$ cat src/rtl/sw_input_unit_if.sv
// Read-port bundle between sw_input_unit and whoever polls it (CPU datapath or display mux).
interface sw_input_unit_if;
  logic        rd_en;
  logic [1:0]  rd_addr;
  logic [31:0] rd_data;
  logic        rd_valid;

  modport master (output rd_en, rd_addr, input rd_data, rd_valid);
  modport slave  (input rd_en, rd_addr, output rd_data, rd_valid);
endinterface

$ cat src/rtl/sw_input_unit.sv
// Slide-switch input unit: two-flop synchroniser, tick-paced per-bit debouncer,
// change-event tracking with read-clear pending bits, and a registered read port.
module sw_input_unit #(
  parameter int WIDTH    = 16,
  parameter int TICK_DIV = 50000,
  parameter int DB_CNT   = 4
) (
  input  logic             clk,
  input  logic             rst,
  input  logic [WIDTH-1:0] sw_raw,
  sw_input_unit_if.slave   rd,
  output logic [WIDTH-1:0] sw_stable,
  output logic             irq
);

  localparam int TW = (TICK_DIV > 1) ? $clog2(TICK_DIV) : 1;
  localparam int CW = (DB_CNT > 1) ? $clog2(DB_CNT) : 1;
  localparam logic [TW-1:0] TICK_LAST = TW'(TICK_DIV - 1);
  localparam logic [CW-1:0] CNT_LAST  = CW'(DB_CNT - 1);

  logic [WIDTH-1:0] s1;
  logic [WIDTH-1:0] s2;
  logic [TW-1:0]    tick_cnt;
  logic             tick;
  logic [CW-1:0]    db_cnt      [WIDTH];
  logic [CW-1:0]    db_cnt_next [WIDTH];
  logic [WIDTH-1:0] accept;
  logic [WIDTH-1:0] stable_next;
  logic [WIDTH-1:0] pending;
  logic [WIDTH-1:0] pending_next;
  logic [WIDTH-1:0] rd_clear;
  logic [15:0]      evt_cnt;
  logic [15:0]      evt_inc;
  logic [31:0]      rd_mux;

  assign tick = (tick_cnt == TICK_LAST);

  always_ff @(posedge clk) begin
    if (rst) begin
      s1       <= '0;
      s2       <= '0;
      tick_cnt <= '0;
    end else begin
      s1       <= sw_raw;
      s2       <= s1;
      tick_cnt <= tick ? '0 : tick_cnt + TW'(1);
    end
  end

  // A bit flips only after DB_CNT consecutive tick samples disagree with it.
  always_comb begin
    accept  = '0;
    evt_inc = '0;
    for (int i = 0; i < WIDTH; i++) begin
      db_cnt_next[i] = db_cnt[i];
      if (tick) begin
        if (s2[i] == sw_stable[i]) begin
          db_cnt_next[i] = '0;
        end else if (db_cnt[i] == CNT_LAST) begin
          db_cnt_next[i] = '0;
          accept[i]      = 1'b1;
        end else begin
          db_cnt_next[i] = db_cnt[i] + CW'(1);
        end
      end
      evt_inc = evt_inc + 16'(accept[i]);
    end
    stable_next = sw_stable ^ accept;
  end

  // Reading pending clears only what was returned; a same-cycle new event survives.
  always_comb begin
    rd_clear = '0;
    case (rd.rd_addr)
      2'd0:    rd_mux = 32'(sw_stable);
      2'd1:    rd_mux = 32'(pending);
      2'd2:    rd_mux = {16'h0, evt_cnt};
      default: rd_mux = 32'h0;
    endcase
    if (rd.rd_en && (rd.rd_addr == 2'd1)) rd_clear = pending;
    pending_next = (pending & ~rd_clear) | accept;
  end

  always_ff @(posedge clk) begin
    if (rst) begin
      sw_stable   <= '0;
      pending     <= '0;
      evt_cnt     <= '0;
      irq         <= 1'b0;
      rd.rd_data  <= '0;
      rd.rd_valid <= 1'b0;
      for (int i = 0; i < WIDTH; i++) db_cnt[i] <= '0;
    end else begin
      sw_stable   <= stable_next;
      pending     <= pending_next;
      evt_cnt     <= evt_cnt + evt_inc;
      irq         <= |pending_next;
      rd.rd_valid <= rd.rd_en;
      if (rd.rd_en) rd.rd_data <= rd_mux;
      for (int i = 0; i < WIDTH; i++) db_cnt[i] <= db_cnt_next[i];
    end
  end

endmodule

$ cat src/flat_wrapper.sv
// flat-port wrapper written by rule: the top's interface ports become plain ports
module sw_input_unit_flat 
#(
  parameter int WIDTH    = 16,
  parameter int TICK_DIV = 50000,
  parameter int DB_CNT   = 4
)
  (clk, rst, sw_raw, sw_stable, irq, rd_rd_en, rd_rd_addr, rd_rd_data, rd_rd_valid);
  sw_input_unit_if rd_i ();
  input  logic clk;
  input  logic rst;
  input  logic [WIDTH-1:0] sw_raw;
  output logic [WIDTH-1:0] sw_stable;
  output logic irq;
  input wire logic [$bits(rd_i.rd_en)-1:0] rd_rd_en;
  input wire logic [$bits(rd_i.rd_addr)-1:0] rd_rd_addr;
  output wire logic [$bits(rd_i.rd_data)-1:0] rd_rd_data;
  output wire logic [$bits(rd_i.rd_valid)-1:0] rd_rd_valid;
  assign rd_i.rd_en = rd_rd_en;
  assign rd_i.rd_addr = rd_rd_addr;
  assign rd_rd_data = rd_i.rd_data;
  assign rd_rd_valid = rd_i.rd_valid;
  sw_input_unit #(.WIDTH(WIDTH), .TICK_DIV(TICK_DIV), .DB_CNT(DB_CNT)) u_core (.clk(clk), .rst(rst), .sw_raw(sw_raw), .rd(rd_i), .sw_stable(sw_stable), .irq(irq));
endmodule
$ cat config.mk
export PLATFORM = asap7
export DESIGN_NAME = sw_input_unit_flat
export DESIGN_NICKNAME = d
export VERILOG_FILES = /design/src/rtl/sw_input_unit_if.sv /design/src/rtl/sw_input_unit.sv /design/src/flat_wrapper.sv
export SDC_FILE = /design/constraint.sdc
export NUM_CORES = 1
export LEC_CHECK = 0
export BUFFER_PORTS_ARGS = -buffer_cell BUFx2_ASAP7_75t_R
export CORE_MARGIN = 1
export CORE_UTILIZATION = 65
export CORNER = BC
export DETAILED_ROUTE_END_ITERATION = 7
export PLACE_DENSITY = 0.87
export SLEW_MARGIN = 20
export SYNTH_ARGS = -nofsm -noshare
export SYNTH_HDL_FRONTEND = slang
export SYNTH_SLANG_ARGS = --single-unit
$ cat constraint.sdc
# times in ps, capacitances in fF
create_clock -name clk -period 1675 [get_ports clk]
set_input_delay 502.5 -clock clk [delete_from_list [all_inputs] [get_ports clk]]
set_output_delay 502.5 -clock clk [all_outputs]
set_load 0.5 [all_outputs]
==> reports/metrics.cfg, run 1 <==
[synth]
post_synth_xor_area_fraction_pct=8.63
compound_gate_fraction_of_synth_area_pct=16.5
syn-instance-count=886
ys.flop_type=DFFHQNx1
share_of_synthesized_cell_area_in_and_or_nand_and_nor_gates_pct=26.7
dominant_combinational_cell_family_by_area_after_synthesis=simple AND/OR/NAND/NOR gates
synth_adder_area_share_pct=2.35
yosysWarnings=1
yosysSeqAreaShare_pct=37.3
synthesis.area_um2=114
ys_seq_elements=146
async_reset_ff_share_pct=0
synth_area_per_cell_um2=0.129
post_synth_num_cell_types=39

[critical_path]
reg2reg_from=u_core.tick_cnt[0]
crit_path_frequent_cell=OR4x1
cp.buffers_inverters=2
setup.reg_to_reg.worst_slack_ps=874
critical_path.max_fanout=22
worstSetupStartpointType=flop
r2r.worst_path.cells=17
worst-endpoint-arrival_ps=854
critical_path.slowest_cell=FAx1
reg2reg_to=u_core.evt_cnt[15]
worst_path_largest_cell_delay_ps=125
cp.depth=17
critical_path.cell_chain=OR4x2 -> OR4x1 -> OR4x1 -> INVx1 -> FAx1 -> MAJx2 -> INVx1 -> FAx1 -> FAx1 -> OA211x2 -> OA211x2 -> OR4x1 -> OR4x1 -> AO21x2 -> OA211x2 -> XNOR2x1 -> AND2x4
worstSetupPathType=flop to flop
critical_path_required_ps=1728
critPathTopFamily=adder cells
timing.critical_path.to_type=flop

[clock_network]
clkSlewWorstSetupHoldPaths_ps=13
htreeDepth=4
clock-sinks=146
cts_hold_buffers=0
cts_repair_resize_count=0
ctsLongestPathBuffers=2
tritoncts=done
postCtsSetupBuffers=0
root_buffer=BUFx4
clock_latency_ps=64
cts_buf_count=17

[sta]
timing.final.max_slew_violations=0
clock.fmax_ghz=1.25
final.setup_skew_ps=5.39
timing.final.crit_share_pct=47.8
report.final.setup_viol=0
maxSlewHeadroom_pct=25.4
rsz_0062_raised_after_global_routing=no
finalSetupTns_ps=0
min_period_ps=801
finalHoldViolCount=0
holdWs_ps=30.2
worstMarginPinSlew_ps=239

[global_routing]
layer_carrying_the_most_global_route_usage=M2
vias_in_the_first_global_route=6699
grt_max_degree=88
global_route.usage.total_pct=10.4
grt_first_pass_wirelength_um=3130
groute.layer.m2.usage_pct=24.5
grt_overflow_total=0
grtUsagem3_pct=20.3
globalRoutem4Util_pct=3.40

[floorplan]
placement_rows=48
die_y_extent_um=15.2
floorplan.die.width_um=15.2
initial_core_util_pct=66.8
dieArea_um2=232
core-area_um2=171
design.portCount=71

[worst_hold_path]
holdCritStartpoint=u_core.s1[13]
worst_min_delay_path_class=flop to flop
worstHoldEndpoint=u_core.s2[13]
holdPathStages=1

[pwr]
switchingPower_mw=0.0616
power_frac_comb_pct=5.1
p_int_mw=0.221
p_leak_nw=80.7
sw_frac_of_total_pct=21.8
ir_worst_vdd_mv=0.829
power_frac_seq_pct=47.9
clockPowerShare_pct=47.0
power_density_cells_nw_per_um2=2310

[drt]
initialDrtViolationCount=207
firstDrtPassIters=4
postRouteWirelength_um=1960
antenna_violating_nets_post_route=0
post_drt_via_cell_ratio=7.31
route.vias.total=7461
wl_per_cell_um=1.92
route.detailed.drc=0

[final_layout]
num-fill-cells=844
area_growth_pct=7.00
utilization_pct=71.5
drive_above_1_share_pct=35.2
nets=942
antenna_cells=0
final-instance-count-excl-fill=1020
final_area_um2=122

[placement]
routabilityCongestion=0.568
port_buffers=54
placement.cell_area_um2=117
place_hpwl_um=1390
post-place-cells=990

[run]
drv.max_cap_violation_count=0

[run_status]
run_status=complete, no violations

-- kinds of logic (layout without fill, tap and decap cells) --
family | Yosys count | count (layout)
AND/OR/NAND/NOR | 325 | 325
adder cells (fa/ha/maj) | 16 | 16
XOR/XNOR | 61 | 61
flip-flops | 146 | 146
buffers and inverters | 174 | 197
other | 1 | 16
AO/OA/AOI/OAI | 163 | 163
-- per-layer routing --
metal  vias to the layer above  wire, um
M7                           -         0
M6                           0         1
M5                           2        48
M4                          56       225
M3                         447       933
M2                        3955       748
M1                        3001         -
-- state kept, by name, summed over array words and instances (netlist names) --
name,cells
u_core.irq,1
u_core.evt_cnt,16
u_core.s1,16
u_core.tick_cnt,16
u_core.sw_stable,16
u_core.db_cnt,32
u_core.rd.rd_data,16
u_core.s2,16
u_core.rd.rd_valid,1
u_core.pending,16
-- power groups by stage --
stage,registers [mW],clock network [mW],logic [mW]
CTS,0.135,0.134,0.0143
global route,0.135,0.137,0.0151
detailed placement,0.139,0,0.0143
global placement,0.139,0,0.0142
finish,0.135,0.133,0.0144
floorplan,0.139,0,0.0130
-- cell usage in the layout (no fill, tap or decap), types with 4 or more instances in the layout --
cell type / instances
AND2x2: 56
INVx1: 111
FAx1: 8
OR3x1: 49
DFFHQNx1: 146
OA21x2: 36
OR5x1: 8
AND3x1: 44
AO21x1: 12
OR4x1: 26
NAND2x1: 37
XNOR2x2: 45
OAI21x1: 21
XNOR2x1: 4
AND5x1: 8
AO221x1: 7
BUFx2: 56
TIELOx1: 16
BUFx10: 16
MAJx2: 8
NOR2x1: 56
NOR3x1: 8
XOR2x2: 12
OR2x2: 12
AOI21x1: 14
OA211x2: 60
AND4x1: 14
-- cell type report --
cell class	instances	area, um^2	share of cell area, %
tie	16	0.700	0.573
multi-input combinational	565	61.8	50.6
tap	96	2.80	2.29
timing repair buffer	55	4.02	3.30
sequential	146	42.6	34.9
clock buffer	25	4.77	3.91
clock inverter	5	0.467	0.382
inverter	112	4.91	4.03
-- cells in the mapped netlist (21+ instances only) --
library cell / n / share of area [%]
AND2x2: 56 / 4.3
AND3x1: 44 / 3.4
BUFx2: 59 / 3.8
DFFHQNx1: 146 / 37
INVx1: 112 / 4.3
NAND2x1: 37 / 2.8
NOR2x1: 56 / 4.3
OA211x2: 60 / 6.1
OA21x2: 36 / 3.2
OAI21x1: 21 / 2.1
OR3x1: 49 / 3.8
OR4x1: 26 / 2.3
XNOR2x2: 45 / 6.3
-- worst max-delay path by stage --
stage | startpoint | end | slack [ps]
2_1_floorplan | rd_rd_addr[1] | u_core.irq | 971
6_report | u_core.tick_cnt[0] | u_core.evt_cnt[15] | 874
3_5_place_dp | rst | u_core.tick_cnt[7] | 859
5_1_grt | u_core.tick_cnt[0] | u_core.evt_cnt[15] | 850
3_3_place_gp | rst | u_core.tick_cnt[7] | 859
4_1_cts | u_core.tick_cnt[0] | u_core.evt_cnt[15] | 881
-- per-stage QoR --
stage               power, mW  setup slack (ps)
floorplan               0.152               971
global placement        0.153               859
detailed placement      0.154               859
CTS                     0.283               881
global route            0.288               850
finish                  0.282               874
(Power assumes the default switching activity.)
==> run 2: changes to the inputs <==
--- a/config.mk
+++ b/config.mk
@@ -7,10 +7,10 @@
 export LEC_CHECK = 0
 export BUFFER_PORTS_ARGS = -buffer_cell BUFx2_ASAP7_75t_R
 export CORE_MARGIN = 1
-export CORE_UTILIZATION = 65
+export CORE_UTILIZATION = 55
 export CORNER = BC
 export DETAILED_ROUTE_END_ITERATION = 7
-export PLACE_DENSITY = 0.87
+export PLACE_DENSITY = 0.79
 export SLEW_MARGIN = 20
 export SYNTH_ARGS = -nofsm -noshare
 export SYNTH_HDL_FRONTEND = slang
==> constraint.sdc (replaced) <==
# times in ps, capacitances in fF
create_clock -name clk -period 730 [get_ports clk]
set_input_delay 219 -clock clk [delete_from_list [all_inputs] [get_ports clk]]
set_output_delay 219 -clock clk [all_outputs]
set_load 0.5 [all_outputs]
==> run 2 against run 1 <==
Net effect: design area increased by 1.5%; die area is 16% higher; clock power increased by 130%; critical path depth grew 5; highest routed layer is now M5.
==> reports/metrics.cfg, run 2 (synthesis gave the netlist of run 1 again) <==
[clock_network]
cts_buf_count=17  ; unchanged
cts_hold_buffers=0  ; unchanged
postCtsSetupBuffers=0  ; unchanged
tritoncts=done  ; unchanged
ctsLongestPathBuffers=2  ; unchanged
clock-sinks=146  ; unchanged
clkSlewWorstSetupHoldPaths_ps=13  ; about the same
htreeDepth=4  ; unchanged
clock_latency_ps=63  ; was 64 ps
root_buffer=BUFx4  ; unchanged
cts_repair_resize_count=0  ; unchanged

[sta]
finalSetupTns_ps=0  ; unchanged
worstMarginPinSlew_ps=159  ; was 239 ps
report.final.setup_viol=0  ; unchanged
rsz_0062_raised_after_global_routing=no  ; unchanged
maxSlewHeadroom_pct=50.5  ; was 25.4%
clock.fmax_ghz=1.47  ; was 1.25 GHz
timing.final.max_slew_violations=0  ; unchanged
final.setup_skew_ps=4.36  ; was 5.39 ps
timing.final.crit_share_pct=93.4  ; was 47.8%
min_period_ps=682  ; was 801 ps
finalHoldViolCount=0  ; unchanged

[drt]
wl_per_cell_um=1.97  ; was 1.92 um
postRouteWirelength_um=2040  ; was 1960 um
route.detailed.drc=0  ; unchanged
initialDrtViolationCount=175  ; was 207
post_drt_via_cell_ratio=7.26  ; was 7.31
firstDrtPassIters=4  ; unchanged
antenna_violating_nets_post_route=0  ; unchanged
route.vias.total=7532  ; was 7461

[final_layout]
regMostFlops=u_core.db_cnt  ; unchanged
nets=948  ; was 942
max_ffs_per_register=32  ; unchanged
layout_commonest_cell=DFFHQNx1  ; unchanged
mostFrequentLayoutCells=DFFHQNx1 (146), INVx1 (111), OA211x2 (60)  ; unchanged
num-fill-cells=1098  ; was 844
drive_above_1_share_pct=35.7  ; was 35.2%
final-instance-count-excl-fill=1038  ; was 1020
area_growth_pct=8.63  ; was 7.00%
utilization_pct=60.3  ; was 71.5%
antenna_cells=0  ; unchanged

[run_status]
run_status=complete, no violations  ; unchanged

[floorplan]
placement_rows=53  ; was 48
dieArea_um2=269  ; was 232 um^2
initial_core_util_pct=55.5  ; was 66.8%
die_y_extent_um=16.4  ; was 15.2 um
core-area_um2=206  ; was 171 um^2
floorplan.die.width_um=16.4  ; was 15.2 um
design.portCount=71  ; unchanged

[critical_path]
worstSetupPathType=flop to flop  ; unchanged
setup.reg_to_reg.worst_slack_ps=48  ; was 874 ps
critical_path_required_ps=783  ; was 1728 ps
critical_path.max_fanout=9  ; was 22
r2r.worst_path.cells=22  ; was 17
worst-endpoint-arrival_ps=734  ; was 854 ps
timing.critical_path.to_type=flop  ; unchanged
worstSetupStartpointType=flop  ; unchanged

[pwr]
ir_worst_vdd_mv=1.99  ; was 0.829 mV
power_density_cells_nw_per_um2=5260  ; was 2310 nW/um^2
p_leak_nw=81.4  ; was 80.7 nW

[worst_hold_path]
worst_min_delay_path_class=flop to flop  ; unchanged
holdPathStages=1  ; unchanged

[placement]
post-place-cells=1006  ; was 990
port_buffers=54  ; unchanged
place_hpwl_um=1500  ; was 1390 um
routabilityCongestion=0.581  ; was 0.568

[global_routing]
grt_max_degree=50  ; was 88
global_route.usage.total_pct=9.39  ; was 10.4%
vias_in_the_first_global_route=6719  ; was 6699
grt_first_pass_wirelength_um=3240  ; was 3130 um
grt_overflow_total=0  ; unchanged

[run]
drv.max_cap_violation_count=0  ; unchanged

==> run 2: metrics by stage <==
step | area, um^2 | hold WS (ps) | power (mW) | worst slack, ps
after global placement | 118 | 33.0 | 0.352 | 55.6
after global routing | 124 | 30.8 | 0.666 | 27.0
after CTS | 124 | 31.1 | 0.655 | 49.3
final | 124 | 30.8 | 0.652 | 48.2
after detailed placement | 118 | 33.2 | 0.353 | 47.4
after floorplan | 115 | 32.8 | 0.349 | 52.3
==> run 2: metal layers <==
layer | routed length [um] | global-route usage (%)
M6 | 0 | 0
M7 | 0 | 0
M5 | 40 | 2.37
M4 | 196 | 2.76
M3 | 992 | 18.4
M2 | 810 | 22.3
==> run 2: worst paths after layout <==
kind	from	end
hold reg to reg	u_core.s1[6]	u_core.s2[6]
setup reg to reg	u_core.tick_cnt[0]	u_core.evt_cnt[10]
hold / removal	u_core.s1[6]	u_core.s2[6]
setup / recovery	u_core.tick_cnt[0]	u_core.evt_cnt[10]
==> run 2: power by group <==
group | switching (mW) | total (mW) | internal, mW
logic | 0.0179 | 0.0333 | 0.0154
registers | 0.00313 | 0.310 | 0.307
clock network | 0.140 | 0.308 | 0.168
total | 0.161 | 0.652 | 0.491
==> run 2: area by class of cell <==
| type | count | area, um^2 | area share [%] |
|---|---|---|---|
| multi-input combinational | 565 | 61.8 | 49.9 |
| sequential | 146 | 42.6 | 34.4 |
| inverter | 112 | 4.91 | 3.97 |
| timing repair buffer | 61 | 4.61 | 3.72 |
| clock buffer | 20 | 4.04 | 3.26 |
| tap | 106 | 3.09 | 2.49 |
| clock inverter | 12 | 2.17 | 1.75 |
| tie | 16 | 0.700 | 0.565 |
==> run 2: worst max-delay path, stage by stage (launching register included) <==
cell      delay (ps)
DFFHQNx1          53
OR4x2             44
OR4x1             47
OR4x1             39
INVx1             14
FAx1              39
INVx1             12
FAx1              71
XOR2x2            41
NOR3x1            15
OR4x1             34
NAND2x1           12
XNOR2x2           29
NOR2x1            10
FAx1              23
MAJx2             27
MAJx2             23
MAJx2             23
MAJx2             21
OR2x2             24
OR4x1             29
XNOR2x2           21
AND2x2            14
==> run 3: changes to the inputs <==
--- a/config.mk
+++ b/config.mk
@@ -5,7 +5,10 @@
 export SDC_FILE = /design/constraint.sdc
 export NUM_CORES = 1
 export LEC_CHECK = 0
+export ABC_AREA = 1
 export BUFFER_PORTS_ARGS = -buffer_cell BUFx2_ASAP7_75t_R
+export CAP_MARGIN = 10
+export CORE_ASPECT_RATIO = 1.5
 export CORE_MARGIN = 1
 export CORE_UTILIZATION = 55
 export CORNER = BC
==> run 3 against run 2 <==
Net effect: critical path depth fell by 1; clock power barely moved; via count rose by 0.25%; global-route usage rose by 0.21 points; clock skew rose by 0.70 ps; register-to-register slack improved by 11 ps; sequential power barely moved; largest cell class unchanged; maximum frequency rose by 1.6%; wire length rose by 2.5%.
==> reports/metrics.cfg, run 3 <==
[run_status]
run_status=complete, no violations  ; unchanged

[sta]
timing.final.crit_share_pct=91.9  ; was 93.4%
rsz_0062_raised_after_global_routing=no  ; unchanged
finalHoldViolCount=0  ; unchanged
min_period_ps=671  ; was 682 ps
worstMarginPinSlew_ps=160  ; was 159 ps
report.final.setup_viol=0  ; unchanged
clock.fmax_ghz=1.49  ; was 1.47 GHz
final.setup_skew_ps=5.06  ; was 4.36 ps
timing.final.max_slew_violations=0  ; unchanged
maxSlewHeadroom_pct=50.1  ; was 50.5%
holdWs_ps=30.4  ; was 30.8 ps
finalSetupTns_ps=0  ; unchanged

[synth]
netlist.area_leader.share_pct=37.2  ; was 37.3%
synth_area_per_cell_um2=0.122  ; was 0.129 um^2
post_synth_num_cell_types=35  ; was 39
synth_area_leader_cell=DFFHQNx1  ; unchanged
synth.area.top_cells=DFFHQNx1 (37%), AND3x1 (7.2%), INVx1 (5.9%), NOR2x1 (5.1%), OA211x2 (4.9%)  ; was DFFHQNx1 (37%), XNOR2x2 (6.3%), OA211x2 (6.1%), AND2x2 (4.3%), INVx1 (4.3%)
yosysSeqAreaShare_pct=37.2  ; was 37.3%
ys_seq_elements=146  ; unchanged
async_reset_ff_share_pct=0  ; unchanged
ys.flop_type=DFFHQNx1  ; unchanged
synthesis.area_um2=114  ; about the same
yosysWarnings=1  ; unchanged
synth.cells.most_frequent=INVx1 (154), DFFHQNx1 (146), AND3x1 (94)  ; was DFFHQNx1 (146), INVx1 (112), OA211x2 (60)
syn-instance-count=939  ; was 886
synthMostInstantiatedCell=INVx1  ; was DFFHQNx1

[final_layout]
nets=996  ; was 948
area_growth_pct=8.83  ; was 8.63%
regMostFlops=u_core.db_cnt  ; unchanged
antenna_cells=0  ; unchanged
mostFrequentLayoutCells=INVx1 (153), DFFHQNx1 (146), AND3x1 (94)  ; was DFFHQNx1 (146), INVx1 (111), OA211x2 (60)
max_ffs_per_register=32  ; unchanged
layout_commonest_cell=INVx1  ; was DFFHQNx1
drive_above_1_share_pct=29.7  ; was 35.7%

[clock_network]
ctsLongestPathBuffers=2  ; unchanged
root_buffer=BUFx4  ; unchanged
postCtsSetupBuffers=0  ; unchanged
clkSlewWorstSetupHoldPaths_ps=13  ; about the same
clock-sinks=146  ; unchanged
tritoncts=done  ; unchanged
cts_hold_buffers=0  ; unchanged
cts_repair_resize_count=0  ; unchanged
htreeDepth=4  ; unchanged
clock_latency_ps=65  ; was 63 ps
cts_buf_count=17  ; unchanged

[global_routing]
groute.layer.m2.usage_pct=18.1  ; was 22.3%
vias_in_the_first_global_route=7094  ; was 6719
layer_carrying_the_most_global_route_usage=M3  ; was M2
globalRoutem4Util_pct=2.23  ; was 2.76%
grt_overflow_total=0  ; unchanged
grtUsagem3_pct=22.7  ; was 18.4%
grt_first_pass_wirelength_um=3330  ; was 3240 um
global_route.usage.total_pct=9.60  ; was 9.39%
grt_max_degree=58  ; was 50

[pwr]
p_leak_nw=81.8  ; was 81.4 nW
post-layout-total-power_mw=0.649  ; was 0.652 mW
power_density_cells_nw_per_um2=5220  ; was 5260 nW/um^2
ir_worst_vdd_mv=1.90  ; was 1.99 mV

[drt]
antenna_violating_nets_post_route=0  ; unchanged
initialDrtViolationCount=118  ; was 175
route.detailed.drc=0  ; unchanged
post_drt_via_cell_ratio=6.80  ; was 7.26
firstDrtPassIters=4  ; unchanged
route.vias.total=7551  ; was 7532
postRouteWirelength_um=2090  ; was 2040 um
wl_per_cell_um=1.89  ; was 1.97 um

[critical_path]
timing.critical_path.to_type=flop  ; unchanged
worstSetupStartpointType=flop  ; unchanged
r2r.worst_path.cells=21  ; was 22
worst-endpoint-arrival_ps=726  ; was 734 ps
critical_path_required_ps=785  ; was 783 ps
worstSetupPathType=flop to flop  ; unchanged
critical_path.max_fanout=15  ; was 9

[floorplan]
die_y_extent_um=19.7  ; was 16.4 um
initial_core_util_pct=55.6  ; was 55.5%
floorplan.die.width_um=13.8  ; was 16.4 um
design.portCount=71  ; unchanged
core-area_um2=206  ; about the same
dieArea_um2=271  ; was 269 um^2
placement_rows=65  ; was 53

[placement]
routabilityCongestion=0.585  ; was 0.581
place_hpwl_um=1610  ; was 1500 um
port_buffers=54  ; unchanged

[run]
drv.max_cap_violation_count=0  ; unchanged

[worst_hold_path]
holdPathStages=1  ; unchanged
worst_min_delay_path_class=flop to flop  ; unchanged

-- run 3: cell types whose count changed after synthesis, sizes merged, moves of 16 or more --
cell   before  now
AND3       44   95
AO21       13   54
AOI21      14   33
INV       112  160
NOR2       56   72
OAI21      21   39
OR3        50    1
XNOR2      49    1
-- run 3: kinds of logic (layout without fill, tap and decap cells) --
| kind of cell | after synthesis | after routing | share of synthesized area (%) |
|---|---|---|---|
| adder cells (fa/ha/maj) | 9 | 9 | 1.54 |
| XOR/XNOR | 22 | 22 | 3.09 |
| flip-flops | 146 | 146 | 37.2 |
| AND/OR/NAND/NOR | 316 | 316 | 27.1 |
| AO/OA/AOI/OAI | 223 | 223 | 20.9 |
| other | 1 | 16 | 0.0382 |
| buffers and inverters | 222 | 248 | 10.2 |
-- run 3: layer usage --
layer	vias up	routed length, um
M7	-	0
M6	0	0
M5	0	58
M4	70	137
M3	337	1190
M2	4059	703
M1	3085	-
-- run 3: worst paths after layout --
kind | startpoint | end | slack [ps]
worst min-delay path | u_core.s1[15] | u_core.s2[15] | 30
worst max register to register | u_core.tick_cnt[0] | u_core.evt_cnt[14] | 59
worst max-delay path | u_core.tick_cnt[0] | u_core.evt_cnt[14] | 59
worst min register to register | u_core.s1[15] | u_core.s2[15] | 30
-- run 3: area by class of cell --
type / count / area [um^2]
fillers: 1092 / 81.2
multi-input cells: 570 / 60.1
flip-flops and latches: 146 / 42.6
inverters: 160 / 7.12
clock buffers: 22 / 4.34
repair buffers: 56 / 4.17
well taps: 130 / 3.79
clock inverters: 10 / 1.66
tie cells: 16 / 0.700
-- run 3: power breakdown --
group	internal, mW	leakage (nW)	switching, mW
clock	0.176	4.95	0.135
combinational	0.0135	53.0	0.0165
sequential	0.306	23.9	0.00248
total	0.496	81.8	0.154
-- run 3: per-stage QoR --
step | instance area (um^2) | util [%] | instances | setup slack [ps]
after floorplan | 115 | - | 954 | 151
after global placement | 118 | 57.6 | 1078 | 69.6
after detailed placement | 118 | 57.6 | 1078 | 58.4
after CTS | 124 | 60.5 | 1110 | 58.9
after global routing | 124 | 60.5 | 1110 | 26.7
final | 124 | 60.5 | 1110 | 59.0
-- run 3: worst max-delay path, cell delays in order (launching register included) --
cell,delay [ps]
DFFHQNx1,47
NOR2x2,16
AND2x4,19
NAND2x1,10
NOR2x2,24
AND4x1,41
FAx1,103
INVx1,52
OAI21x1,16
AOI21x1,29
NOR3x2,21
NOR2x1,19
FAx1,74
FAx1,39
NOR2x1,18
AO21x1,21
NAND2x1,12
OA21x2,21
NOR2x1,17
INVx1,19
OA21x2,20
OA21x2,16
